**src/rtl/id_ex_stage_if.sv**
```systemverilog
// ID -> EX pipeline-register bus: ID-side fields in (*_i), registered EX copies
// and the hazard/stall feedback out (*_o).
interface id_ex_stage_if;
  logic        valid_i;
  logic [7:0]  ctrl_i;
  logic [31:0] rs1_data_i;
  logic [31:0] rs2_data_i;
  logic [31:0] imm_i;
  logic [4:0]  rs1_i;
  logic [4:0]  rs2_i;
  logic [4:0]  rd_i;
  logic [9:0]  funct_i;
  logic        flush_i;
  logic        hold_i;

  logic        valid_o;
  logic [7:0]  ctrl_o;
  logic [31:0] rs1_data_o;
  logic [31:0] rs2_data_o;
  logic [31:0] imm_o;
  logic [4:0]  rs1_o;
  logic [4:0]  rs2_o;
  logic [4:0]  rd_o;
  logic [9:0]  funct_o;
  logic        stall_o;
  logic [7:0]  bubble_cnt_o;

  modport master (
    output valid_i, ctrl_i, rs1_data_i, rs2_data_i, imm_i, rs1_i, rs2_i, rd_i,
           funct_i, flush_i, hold_i,
    input  valid_o, ctrl_o, rs1_data_o, rs2_data_o, imm_o, rs1_o, rs2_o, rd_o,
           funct_o, stall_o, bubble_cnt_o
  );

  modport slave (
    input  valid_i, ctrl_i, rs1_data_i, rs2_data_i, imm_i, rs1_i, rs2_i, rd_i,
           funct_i, flush_i, hold_i,
    output valid_o, ctrl_o, rs1_data_o, rs2_data_o, imm_o, rs1_o, rs2_o, rd_o,
           funct_o, stall_o, bubble_cnt_o
  );
endinterface

```
**src/rtl/id_ex_stage.sv**
```systemverilog
// ID/EX pipeline register with load-use hazard detection, bubble insertion,
// flush/hold control and a saturating bubble counter.
module id_ex_stage (
    input logic clk_i,
    input logic rst_i,
    id_ex_stage_if.slave bus
);

    // Handshake: valid_i qualifies every ID field in the cycle it is presented.
    // stall_o is the only back-pressure: while it is high the ID instruction is
    // not consumed and IF/ID must present it again; when low it is taken at the edge.

    logic        valid_q;
    logic [7:0]  ctrl_q;
    logic [31:0] rs1_data_q;
    logic [31:0] rs2_data_q;
    logic [31:0] imm_q;
    logic [4:0]  rs1_q;
    logic [4:0]  rs2_q;
    logic [4:0]  rd_q;
    logic [9:0]  funct_q;
    logic [7:0]  bubble_cnt_q;

    logic luh;
    logic rs1_hit;
    logic rs2_hit;
    logic rs2_used;

    always_comb begin
        rs1_hit  = (rd_q == bus.rs1_i);
        rs2_hit  = (rd_q == bus.rs2_i);
        // rs2 only matters for stores or register-register ALU ops
        rs2_used = bus.ctrl_i[2] | ~bus.ctrl_i[5];
        luh      = valid_q & ctrl_q[3] & (rd_q != 5'd0) & bus.valid_i &
                   (rs1_hit | (rs2_hit & rs2_used));
    end

    assign bus.stall_o = (luh | bus.hold_i) & ~bus.flush_i;

    always_ff @(posedge clk_i or negedge rst_i) begin
        if (!rst_i) begin
            valid_q      <= 1'b0;
            ctrl_q       <= 8'd0;
            rs1_data_q   <= 32'd0;
            rs2_data_q   <= 32'd0;
            imm_q        <= 32'd0;
            rs1_q        <= 5'd0;
            rs2_q        <= 5'd0;
            rd_q         <= 5'd0;
            funct_q      <= 10'd0;
            bubble_cnt_q <= 8'd0;
        end else if (bus.flush_i) begin
            valid_q <= 1'b0;
            ctrl_q  <= 8'd0;
        end else if (bus.hold_i) begin
            valid_q <= valid_q;
        end else if (luh) begin
            valid_q <= 1'b0;
            ctrl_q  <= 8'd0;
            if (bubble_cnt_q != 8'hFF) begin
                bubble_cnt_q <= bubble_cnt_q + 8'd1;
            end
        end else begin
            valid_q    <= bus.valid_i;
            // an invalid slot must never carry write/memory enables downstream
            ctrl_q     <= bus.valid_i ? bus.ctrl_i : 8'd0;
            rs1_data_q <= bus.rs1_data_i;
            rs2_data_q <= bus.rs2_data_i;
            imm_q      <= bus.imm_i;
            rs1_q      <= bus.rs1_i;
            rs2_q      <= bus.rs2_i;
            rd_q       <= bus.rd_i;
            funct_q    <= bus.funct_i;
        end
    end

    assign bus.valid_o      = valid_q;
    assign bus.ctrl_o       = ctrl_q;
    assign bus.rs1_data_o   = rs1_data_q;
    assign bus.rs2_data_o   = rs2_data_q;
    assign bus.imm_o        = imm_q;
    assign bus.rs1_o        = rs1_q;
    assign bus.rs2_o        = rs2_q;
    assign bus.rd_o         = rd_q;
    assign bus.funct_o      = funct_q;
    assign bus.bubble_cnt_o = bubble_cnt_q;

endmodule

```
**src/flat_wrapper.sv**
```systemverilog
// flat-port wrapper written by rule: the top's interface ports become plain ports
module id_ex_stage_flat 
  (clk_i, rst_i, bus_valid_i, bus_ctrl_i, bus_rs1_data_i, bus_rs2_data_i, bus_imm_i, bus_rs1_i, bus_rs2_i, bus_rd_i, bus_funct_i, bus_flush_i, bus_hold_i, bus_valid_o, bus_ctrl_o, bus_rs1_data_o, bus_rs2_data_o, bus_imm_o, bus_rs1_o, bus_rs2_o, bus_rd_o, bus_funct_o, bus_stall_o, bus_bubble_cnt_o);
  id_ex_stage_if bus_i ();
  input logic clk_i;
  input logic rst_i;
  input wire logic [$bits(bus_i.valid_i)-1:0] bus_valid_i;
  input wire logic [$bits(bus_i.ctrl_i)-1:0] bus_ctrl_i;
  input wire logic [$bits(bus_i.rs1_data_i)-1:0] bus_rs1_data_i;
  input wire logic [$bits(bus_i.rs2_data_i)-1:0] bus_rs2_data_i;
  input wire logic [$bits(bus_i.imm_i)-1:0] bus_imm_i;
  input wire logic [$bits(bus_i.rs1_i)-1:0] bus_rs1_i;
  input wire logic [$bits(bus_i.rs2_i)-1:0] bus_rs2_i;
  input wire logic [$bits(bus_i.rd_i)-1:0] bus_rd_i;
  input wire logic [$bits(bus_i.funct_i)-1:0] bus_funct_i;
  input wire logic [$bits(bus_i.flush_i)-1:0] bus_flush_i;
  input wire logic [$bits(bus_i.hold_i)-1:0] bus_hold_i;
  output wire logic [$bits(bus_i.valid_o)-1:0] bus_valid_o;
  output wire logic [$bits(bus_i.ctrl_o)-1:0] bus_ctrl_o;
  output wire logic [$bits(bus_i.rs1_data_o)-1:0] bus_rs1_data_o;
  output wire logic [$bits(bus_i.rs2_data_o)-1:0] bus_rs2_data_o;
  output wire logic [$bits(bus_i.imm_o)-1:0] bus_imm_o;
  output wire logic [$bits(bus_i.rs1_o)-1:0] bus_rs1_o;
  output wire logic [$bits(bus_i.rs2_o)-1:0] bus_rs2_o;
  output wire logic [$bits(bus_i.rd_o)-1:0] bus_rd_o;
  output wire logic [$bits(bus_i.funct_o)-1:0] bus_funct_o;
  output wire logic [$bits(bus_i.stall_o)-1:0] bus_stall_o;
  output wire logic [$bits(bus_i.bubble_cnt_o)-1:0] bus_bubble_cnt_o;
  assign bus_i.valid_i = bus_valid_i;
  assign bus_i.ctrl_i = bus_ctrl_i;
  assign bus_i.rs1_data_i = bus_rs1_data_i;
  assign bus_i.rs2_data_i = bus_rs2_data_i;
  assign bus_i.imm_i = bus_imm_i;
  assign bus_i.rs1_i = bus_rs1_i;
  assign bus_i.rs2_i = bus_rs2_i;
  assign bus_i.rd_i = bus_rd_i;
  assign bus_i.funct_i = bus_funct_i;
  assign bus_i.flush_i = bus_flush_i;
  assign bus_i.hold_i = bus_hold_i;
  assign bus_valid_o = bus_i.valid_o;
  assign bus_ctrl_o = bus_i.ctrl_o;
  assign bus_rs1_data_o = bus_i.rs1_data_o;
  assign bus_rs2_data_o = bus_i.rs2_data_o;
  assign bus_imm_o = bus_i.imm_o;
  assign bus_rs1_o = bus_i.rs1_o;
  assign bus_rs2_o = bus_i.rs2_o;
  assign bus_rd_o = bus_i.rd_o;
  assign bus_funct_o = bus_i.funct_o;
  assign bus_stall_o = bus_i.stall_o;
  assign bus_bubble_cnt_o = bus_i.bubble_cnt_o;
  id_ex_stage u_core (.clk_i(clk_i), .rst_i(rst_i), .bus(bus_i));
endmodule
```
**config.mk**
```make
export PLATFORM = asap7
export DESIGN_NAME = id_ex_stage_flat
export DESIGN_NICKNAME = d
export VERILOG_FILES = /design/src/rtl/id_ex_stage_if.sv /design/src/rtl/id_ex_stage.sv /design/src/flat_wrapper.sv
export SDC_FILE = /design/constraint.sdc
export NUM_CORES = 1
export LEC_CHECK = 0
export BUFFER_PORTS_ARGS = -buffer_cell BUFx2_ASAP7_75t_R
export CORE_UTILIZATION = 56
export CORNER = TC
export DETAILED_ROUTE_END_ITERATION = 16
export HOLD_SLACK_MARGIN = 6.0
export PLACE_DENSITY = 0.88
export SLEW_MARGIN = 30
export SYNTH_ARGS = -nofsm -noshare
export SYNTH_HDL_FRONTEND = slang
export SYNTH_SLANG_ARGS = --single-unit
```
**constraint.sdc**
```tcl
# times in ps, capacitances in fF
create_clock -name clk_i -period 985 [get_ports clk_i]
set_input_delay 197 -clock clk_i [delete_from_list [all_inputs] [get_ports clk_i]]
set_output_delay 197 -clock clk_i [all_outputs]
set_load 2 [all_outputs]
```
==> reports/metrics.cfg, run 1 <==
[run_status]
outcome=finished, final reports clean

[final_layout]
post-route-util=0.747
final_cell_mix=BUFx2, INVx1, DFFASRHQNx1, TIEHIx1
nets=1154
area_used_by_multi_input_combinational_logic_um2=35.1
filler_cell_count=813
finalInstanceArea_um2=131
instances_no_fill=1131
num_antenna_cells=0
share_of_cells_above_drive_strength_1=0.331
area.growth.synth_to_final_pct=32.3
seqCellArea_um2=52.3
mostFrequentLayoutCell=BUFx2

[route]
drt-total-wl_um=2250
drcViolationCount=0
m4WireLength_um=403
vias=7299
detailedRoute.firstPassIterationCount=4
drtIter0Drc=224
route.m3.wl_um=1050
wire_per_inst_um=1.99
detail-route-antenna-nets=0
wl_m2_um=675
routed_vias_inst=6.45

[global_route]
pin_count_of_the_biggest_net_entering_global_routing=123
use_m2=0.254
grtUsageTotal=0.115
grt-ovfl-total=0
gr-usage-m3=0.214
groute.layer.m4.usage=0.0681
global_routing_s_busiest_layer=M2
via_count_of_the_first_global_routing_pass=6824
grt_first_pass_wirelength_um=3430

[critical_path]
critical_path.reg2reg.startpoint=u_core.bus.rd_o[4]
critical_path.startpoint=bus_rs2_i[1]
setup.worst_path.end=bus_stall_o
cp_max_fo=8
critical_path_class=in -> out
cp.required_ps=788
worst_r2r_endpoint=u_core.bus.imm_o[9]
critical_path.startpoint_type=input port
timing.critical_path.to_type=primary output
cp_data_arrival_time_ps=393
reg2reg_slack_ps=546
rr_worst_depth=7

[floorplan]
boundaryPins=273
die_width_um=15.3
height_of_the_die_um=15.3
starting_density_of_the_core=0.565
floorplan_row_count=49
design.core.area_um2=176
die_area_um2=234

[cts]
cts-hold-fix-buffers=0
cts_htree_levels=4
clk_slew_on_worst_s_h_paths_ps=17
ctsRootBufferMaster=BUFx4
numClockSinks=138
tritoncts=done
cts_made_buffers=17
clock_tree.buffer_depth=2
clk-insertion-delay-late_ps=83
ctsResizeCount=0
cts_post_setup_buffers_inserted=0

[placement]
place_hpwl_um=1640
io_buffer_count=272
placed_cell_area_um2=124
post-place-cells=1093
place_ws_ps=395
gp_congestion=0.565

[synthesis]
synth_fa_ha_area_frac=0
synth_cells=622
fraction_of_the_mapped_netlist_area_in_simple_logic_gates=0.132
yosysSeqAreaShare=0.527
yosysWarnings=1
mappedNetlistArea_um2=99.2
synthDominantCellAreaShare=0.527
synth_comb_area_leader=compound AO/OA/AOI/OAI gates
post_synth_num_cell_types=28
syn_area_per_cell_um2=0.160
ys_ff_latch=138
synth_xor_area_frac=0.0242
synth_area_leader_cell=DFFASRHQNx1
synth_compound_gate_area_share=0.197
synth_top_cells_by_area=DFFASRHQNx1, OAI22x1, NAND2x1

[pwr]
maximum_vdd_drop_mv=1.40
p_leak_nw=89.4
power_density_nw_per_um2=3290
totalPowerFinal_mw=0.432

[sta]
min_clock_period_post_route_ps=590
least_margin_pin_slew_ps=189
setup_viol=0
holdWs_ps=56.5
final.setup.worst_slack_ps=395
post-route-period-util=0.599
finalMaxSlewViolations=0
timing.slew.headroom=0.408
setup_repair_after_global_routing_missed_its_margin=false
totalNegativeSetupSlack_ps=0
finalHoldViolations=0
max_freq_ghz=1.69
fin_skew_ps=5.27

[worst_hold_path]
timing.hold.worst.class=reg -> reg

[job]
maxCapViolCount=0

-- registers in the layout (all words and copies together), names as in the netlist --
register,cells
u_core.bus.bubble_cnt_o,8
u_core.bus.rs2_data_o,32
u_core.bus.rs2_o,5
u_core.bus.funct_o,10
u_core.bus.ctrl_o,8
u_core.bus.imm_o,32
u_core.bus.rd_o,5
u_core.bus.rs1_o,5
u_core.bus.rs1_data_o,32
u_core.bus.valid_o,1
-- worst max-delay path: stages --
cell    delay (ps)
BUFx2           18
XOR2x2          33
AND4x1          37
AO21x2          37
AND2x2          28
OA21x2          22
BUFx2           20
-- where the power goes --
part	switching [mW]	leakage [nW]	internal [mW]
sequential	0.0168	23.5	0.154
combinational	0.0528	58.4	0.0450
clock	0.0665	7.46	0.0974
-- Yosys cell counts --
| master | n |
|---|---|
| INVx1 | 142 |
| DFFASRHQNx1 | 138 |
| NAND2x1 | 120 |
| OAI22x1 | 120 |
| BUFx2 | 17 |
| BUFx6f | 12 |
| XOR2x2 | 10 |
| AO32x1 | 9 |
| BUFx12f | 8 |
| BUFx3 | 6 |
| NOR2x1 | 5 |
| XNOR2x2 | 5 |
| AND3x1 | 4 |
| AND2x2 | 3 |
| OA21x2 | 3 |
| AND4x1 | 2 |
| AND5x1 | 2 |
| AO21x1 | 2 |
| AOI21x1 | 2 |
| OR3x1 | 2 |
| OR4x1 | 2 |
| OR5x1 | 2 |
| AND5x2 | 1 |
| AO21x2 | 1 |
| NOR3x1 | 1 |
| OA22x2 | 1 |
| OR2x2 | 1 |
| TIEHIx1 | 1 |
-- per-layer routing --
layer,vias up,part of all wire
M1,2656,-
M2,3853,0.30
M3,659,0.47
M4,131,0.18
M5,0,0.054
M6,0,0
M7,-,0
-- area by class of cell --
| class | count | area share |
|---|---|---|
| well taps | 98 | 0.0218 |
| inverters | 142 | 0.0473 |
| clock buffers | 24 | 0.0347 |
| tie cells | 138 | 0.0460 |
| repair buffers | 285 | 0.179 |
| clock inverters | 8 | 0.00522 |
| multi-input cells | 298 | 0.267 |
| flip-flops and latches | 138 | 0.399 |
-- worst min-delay path by stage --
stage,startpoint,to,slack [ps],cells past startpoint
finish,u_core.bus.funct_o[8],u_core.bus.funct_o[8],57,1
global route,u_core.bus.rs1_data_o[15],u_core.bus.rs1_data_o[15],58,1
global placement,u_core.bus.rs1_data_o[15],u_core.bus.rs1_data_o[15],57,1
floorplan,u_core.bus.imm_o[0],u_core.bus.imm_o[0],55,1
CTS,u_core.bus.rs2_data_o[11],u_core.bus.rs2_data_o[11],57,1
detailed placement,u_core.bus.rs2_o[1],u_core.bus.rs2_o[1],57,1
-- logic make-up after synthesis --
| logic type | count (synthesis) |
|---|---|
| buffers and inverters | 185 |
| AND/OR/NAND/NOR | 145 |
| AO/OA/AOI/OAI | 138 |
| flip-flops | 138 |
| XOR/XNOR | 15 |
| other | 1 |
(Power assumes the default switching activity.)
==> run 2: changes to the inputs <==
--- a/config.mk
+++ b/config.mk
@@ -6,11 +6,11 @@
 export NUM_CORES = 1
 export LEC_CHECK = 0
 export BUFFER_PORTS_ARGS = -buffer_cell BUFx2_ASAP7_75t_R
-export CORE_UTILIZATION = 56
+export CORE_UTILIZATION = 47
 export CORNER = TC
 export DETAILED_ROUTE_END_ITERATION = 16
 export HOLD_SLACK_MARGIN = 6.0
-export PLACE_DENSITY = 0.88
+export PLACE_DENSITY = 0.79
 export SLEW_MARGIN = 30
 export SYNTH_ARGS = -nofsm -noshare
 export SYNTH_HDL_FRONTEND = slang
==> constraint.sdc (replaced) <==
# times in ps, capacitances in fF
create_clock -name clk_i -period 500 [get_ports clk_i]
set_input_delay 100 -clock clk_i [delete_from_list [all_inputs] [get_ports clk_i]]
set_output_delay 100 -clock clk_i [all_outputs]
set_load 2 [all_outputs]
==> run 2 against run 1 <==
  * The flow now finishes with violations (slew limit, setup timing)
  * Sequential share of layout area grew 0.73 points
  * Final area shrank 1.8%
  * Non-clock buffer count shrank 2
  * Die area grew 17%
  * First-iteration DRC count shrank 20%
  * Via count shrank 0.88%
  * Clock skew is essentially flat
==> reports/metrics.cfg, run 2 (synthesis results as in run 1) <==
[floorplan]
die_area_um2=273  ; +17%
floorplan_row_count=53  ; +8.2%
height_of_the_die_um=16.5  ; +8.0%
design.core.area_um2=207  ; +18%
boundaryPins=273  ; unchanged
starting_density_of_the_core=0.479  ; -0.0855
die_width_um=16.5  ; +8.0%

[pwr]
p_clk_frac=0.358  ; -0.021
p_leak_nw=83.7  ; -6.4%
maximum_vdd_drop_mv=3.27  ; +130%
net-switching-power_mw=0.268  ; +97%
seqPwrFrac=0.408  ; +0.014
power.internal_mw=0.551  ; +86%
combPwrFrac=0.234  ; +0.007
sw_frac_of_total=0.327  ; +0.0120
power_density_nw_per_um2=6360  ; +93%

[cts]
tritoncts=done
cts_post_setup_buffers_inserted=0  ; unchanged
ctsRootBufferMaster=BUFx4
cts_made_buffers=17  ; unchanged
numClockSinks=138  ; unchanged
clock_tree.buffer_depth=2  ; unchanged
ctsResizeCount=0  ; unchanged
cts_htree_levels=4  ; unchanged
clk_slew_on_worst_s_h_paths_ps=16  ; about the same
cts-hold-fix-buffers=0  ; unchanged
clk-insertion-delay-late_ps=82  ; about the same

[route]
m4WireLength_um=298  ; -26%
detail-route-antenna-nets=0  ; unchanged
wl_m2_um=813  ; +20%
drcViolationCount=0  ; unchanged
drtIter0Drc=180  ; -20%
routed_vias_inst=6.37  ; -1.3%
route.m3.wl_um=1050  ; -0.85%
detailedRoute.firstPassIterationCount=3  ; -1
drt-total-wl_um=2280  ; +1.1%
wire_per_inst_um=2.01  ; +0.66%
vias=7235  ; -0.88%

[final_layout]
share_of_cells_above_drive_strength_1=0.329  ; -0.00195
area.growth.synth_to_final_pct=29.9
seqCellArea_um2=52.3  ; unchanged
num_antenna_cells=0  ; unchanged
post-route-util=0.622  ; -0.124
mostFrequentLayoutCell=BUFx2
instances_no_fill=1136  ; +0.44%
area_used_by_multi_input_combinational_logic_um2=35.1  ; unchanged
nets=1152  ; -0.17%
filler_cell_count=1139  ; +40%
final_cell_mix=BUFx2, INVx1, DFFASRHQNx1, TIEHIx1

[global_route]
grtUsageTotal=0.101  ; -0.0149
pin_count_of_the_biggest_net_entering_global_routing=123  ; unchanged
grt-ovfl-total=0  ; unchanged
via_count_of_the_first_global_routing_pass=6876  ; +0.76%
grt_first_pass_wirelength_um=3570  ; +4.0%

[placement]
place_ws_ps=98.7  ; -297 ps
post-place-cells=1105  ; +1.1%
io_buffer_count=272  ; unchanged
gp_congestion=0.556  ; -1.5%
place_hpwl_um=1670  ; +1.3%

[sta]
fin_skew_ps=5.24  ; -0.0248 ps
setup_viol=52  ; +52
max_freq_ghz=1.89
finalMaxSlewViolations=161  ; +161
setup_repair_after_global_routing_missed_its_margin=false
timing.slew.headroom=-0.670  ; -1.08
min_clock_period_post_route_ps=530
post-route-period-util=1.06
finalHoldViolations=0  ; unchanged
final.setup.worst_slack_ps=-30.1  ; -425 ps
least_margin_pin_slew_ps=534  ; +345 ps

[worst_hold_path]
timing.hold.worst.class=in -> reg

[job]
maxCapViolCount=0  ; unchanged

[critical_path]
timing.critical_path.to_type=flop
cp.required_ps=551  ; -237 ps
critical_path.startpoint_type=flop
cp_max_fo=122  ; +114
cp_data_arrival_time_ps=581  ; +187 ps
critical_path_class=reg -> reg

[run_status]
outcome=finished, violations left
violations_in_the_final_reports=slew limit, setup timing

[run 2: cell count changes in the layout (fill, tap and decap cells not counted), moves of 2 or more]
cell     change
BUFx2        +2
BUFx8        -3
BUFx10       -2
BUFx16f      -4
BUFx3        +2
BUFx6f       +3
BUFx24       -3
[run 2: worst max-delay path, stage by stage (launching register included)]
cell,delay [ps]
DFFASRHQNx1,85
XOR2x2,41
AND5x2,31
AO21x2,37
AND2x2,32
BUFx24,33
OAI22x1,71
[run 2: power groups by stage]
stage | Sequential (mW) | Clock, mW | Combinational, mW
after floorplan | 0.335 | 0 | 0.112
after global placement | 0.339 | 0 | 0.189
after detailed placement | 0.340 | 0 | 0.190
after CTS | 0.335 | 0.297 | 0.191
after global routing | 0.337 | 0.307 | 0.200
final | 0.335 | 0.293 | 0.192
[run 2: final timing paths]
check                                          start                   endpoint  slack [ps]  cells past startpoint
min reg2reg                u_core.bus.rs2_data_o[31]  u_core.bus.rs2_data_o[31]          56                      1
max in group asynchronous                      rst_i        u_core.bus.rs1_o[2]         320                      2
min                                   bus_funct_i[8]      u_core.bus.funct_o[8]          40                      3
min in group asynchronous                      rst_i  u_core.bus.rs2_data_o[16]          55                      1
max                               u_core.bus.rd_o[4]  u_core.bus.rs1_data_o[12]         -30                      6
max reg2reg                       u_core.bus.rd_o[4]  u_core.bus.rs1_data_o[12]         -30                      6
[run 2: layer usage]
layer,GRT usage,share of wire
M5,0.0370,0.054
M4,0.0510,0.13
M7,0,0
M2,0.227,0.36
M6,0,0
M3,0.185,0.46
[run 2: stage by stage]
stage | cell area [µm²] | power [mW] | TNS [ps] | hold WS (ps)
after floorplan | 105 | 0.447 | 0 | 55.1
after global placement | 124 | 0.528 | 0 | 56.4
after detailed placement | 124 | 0.530 | 0 | 56.8
after CTS | 129 | 0.822 | 0 | 38.2
after global routing | 129 | 0.843 | 0 | 34.3
final | 129 | 0.819 | -1070 | 40.5
[run 2: area by class of cell]
type	instances	share of cell area
inverters	142	0.0482
flip-flops and latches	138	0.406
tie cells	138	0.0468
clock inverters	10	0.00667
multi-input cells	298	0.272
well taps	106	0.0240
repair buffers	283	0.167
clock buffers	21	0.0292
==> run 3: changes to the inputs <==
--- a/config.mk
+++ b/config.mk
@@ -6,11 +6,11 @@
 export NUM_CORES = 1
 export LEC_CHECK = 0
 export BUFFER_PORTS_ARGS = -buffer_cell BUFx2_ASAP7_75t_R
-export CORE_UTILIZATION = 47
+export CORE_UTILIZATION = 52
 export CORNER = TC
 export DETAILED_ROUTE_END_ITERATION = 16
 export HOLD_SLACK_MARGIN = 6.0
-export PLACE_DENSITY = 0.79
+export PLACE_DENSITY = 0.83
 export SLEW_MARGIN = 30
 export SYNTH_ARGS = -nofsm -noshare
 export SYNTH_HDL_FRONTEND = slang
==> constraint.sdc (replaced) <==
# times in ps, capacitances in fF
create_clock -name clk_i -period 600 [get_ports clk_i]
set_input_delay 120 -clock clk_i [delete_from_list [all_inputs] [get_ports clk_i]]
set_output_delay 120 -clock clk_i [all_outputs]
set_load 2 [all_outputs]
==> run 3 against run 2 <==
  * The flow now finishes without violations
  * Utilization increased by 8.5 points
  * Via count is 1.8% higher
  * Routed wire length fell by 0.61%
  * Non-clock buffer count is 1 higher
  * Combinational power down 16%
  * Worst hold slack got worse by 3.0 ps
  * Clock power down 6%
  * Largest power group unchanged
==> reports/metrics.cfg, run 3 (synthesis results as in run 1) <==
[placement]
gp_congestion=0.560  ; +0.70%
place_ws_ps=163  ; +64.2 ps
io_buffer_count=272  ; unchanged
place_hpwl_um=1600  ; -3.8%

[route]
drt-total-wl_um=2270  ; -0.61%
drcViolationCount=0  ; unchanged
detailedRoute.firstPassIterationCount=4  ; +1
wire_per_inst_um=2.00  ; -0.17%
detail-route-antenna-nets=0  ; unchanged
vias=7363  ; +1.8%
routed_vias_inst=6.51  ; +2.2%
drtIter0Drc=217  ; +21%

[sta]
least_margin_pin_slew_ps=149  ; -385 ps
setup_repair_after_global_routing_missed_its_margin=false
totalNegativeSetupSlack_ps=0  ; +1070 ps
finalHoldViolations=0  ; unchanged
setup_viol=0  ; -100%
holdWs_ps=37.4  ; -3.03 ps
max_freq_ghz=2.10
fin_skew_ps=5.65  ; +0.404 ps
final.setup.worst_slack_ps=123  ; +154 ps
timing.slew.headroom=0.534  ; +1.20
min_clock_period_post_route_ps=477
post-route-period-util=0.794
finalMaxSlewViolations=0  ; -100%

[floorplan]
boundaryPins=273  ; unchanged
starting_density_of_the_core=0.534  ; +0.0546
height_of_the_die_um=15.8  ; -4.3%
floorplan_row_count=50  ; -5.7%
die_area_um2=250  ; -8.5%
design.core.area_um2=186  ; -10%
die_width_um=15.8  ; -4.3%

[final_layout]
area.growth.synth_to_final_pct=32.6
seqCellArea_um2=52.3  ; unchanged
area_used_by_multi_input_combinational_logic_um2=35.1  ; unchanged
post-route-util=0.708  ; +0.0853
mostFrequentLayoutCell=BUFx2
final_cell_mix=BUFx2, INVx1, DFFASRHQNx1, TIEHIx1
filler_cell_count=985  ; -14%
share_of_cells_above_drive_strength_1=0.330  ; +0.000651
num_antenna_cells=0  ; unchanged
nets=1153  ; +0.087%

[critical_path]
cp.required_ps=480  ; -71 ps
cp_data_arrival_time_ps=357  ; -224 ps
reg2reg_slack_ps=142  ; +172 ps
rr_worst_depth=8  ; +2
critical_path_class=reg -> out
critical_path.reg2reg.startpoint=u_core.bus.rd_o[4]
timing.critical_path.to_type=primary output
worst_r2r_endpoint=u_core.bus.rs2_data_o[5]
cp_max_fo=8  ; -93%
critical_path.startpoint_type=flop

[job]
maxCapViolCount=0  ; unchanged

[global_route]
pin_count_of_the_biggest_net_entering_global_routing=123  ; unchanged
via_count_of_the_first_global_routing_pass=6882  ; +0.087%
grtUsageTotal=0.109  ; +0.00889
grt_first_pass_wirelength_um=3490  ; -2.4%
grt-ovfl-total=0  ; unchanged

[cts]
clk_slew_on_worst_s_h_paths_ps=16  ; about the same
cts_htree_levels=4  ; unchanged
tritoncts=done
numClockSinks=138  ; unchanged
cts_post_setup_buffers_inserted=0  ; unchanged
ctsResizeCount=0  ; unchanged
clock_tree.buffer_depth=2  ; unchanged
cts-hold-fix-buffers=0  ; unchanged
cts_made_buffers=17  ; unchanged
clk-insertion-delay-late_ps=83  ; about the same
ctsRootBufferMaster=BUFx4

[pwr]
power_density_nw_per_um2=5440  ; -14%
p_leak_nw=89.9  ; +7.4%
maximum_vdd_drop_mv=2.33  ; -29%
totalPowerFinal_mw=0.716  ; -13%

[run_status]
outcome=finished, final reports clean

[worst_hold_path]
timing.hold.worst.class=in -> async

[run 3: cell count changes in the layout (fill, tap and decap cells not counted), sizes merged]
cell | before | now
BUF | 304 | 308
INV | 152 | 149
[run 3: worst max-delay path by stage]
stage	start	to	cells past startpoint
floorplan	bus_rs1_i[4]	bus_stall_o	7
global placement	bus_rs2_i[1]	bus_stall_o	7
detailed placement	bus_rs2_i[4]	bus_stall_o	7
CTS	u_core.bus.rd_o[4]	bus_stall_o	6
global route	u_core.bus.rd_o[4]	bus_stall_o	6
finish	u_core.bus.rd_o[4]	bus_stall_o	6
[run 3: stage by stage]
| stage | std cells | cell area, µm² |
|---|---|---|
| after floorplan | 759 | 105 |
| after CTS | 1124 | 129 |
| after global placement | 1093 | 123 |
| final | 1131 | 132 |
| after global routing | 1131 | 132 |
| after detailed placement | 1093 | 123 |
[run 3: per-layer routing]
layer	wire, µm	share of wire	track usage
M2	755	0.33	0.250
M3	1010	0.45	0.198
M4	360	0.16	0.0547
M5	140	0.062	0.0425
M6	0	0	0
M7	0	0	0
[run 3: cell type report]
type                            count  share of cell area
Sequential cell                   138               0.398
Inverter                          142              0.0472
Tap cell                          100              0.0222
Tie cell                          138              0.0459
Clock inverter                      7             0.00477
Multi-Input combinational cell    298               0.266
Timing Repair Buffer              284               0.180
Clock buffer                       24              0.0358
[run 3: critical path: stages, from the launching register on]
cell,delay (ps)
DFFASRHQNx1,84
XOR2x2,44
AND4x1,37
AO21x2,37
AND2x2,27
OA21x2,21
BUFx2,20
[run 3: power breakdown]
group,total (mW),internal [mW],switching [mW]
Sequential,0.279,0.252,0.0269
Clock,0.275,0.166,0.109
Combinational,0.161,0.0744,0.0870
Total,0.716,0.493,0.223
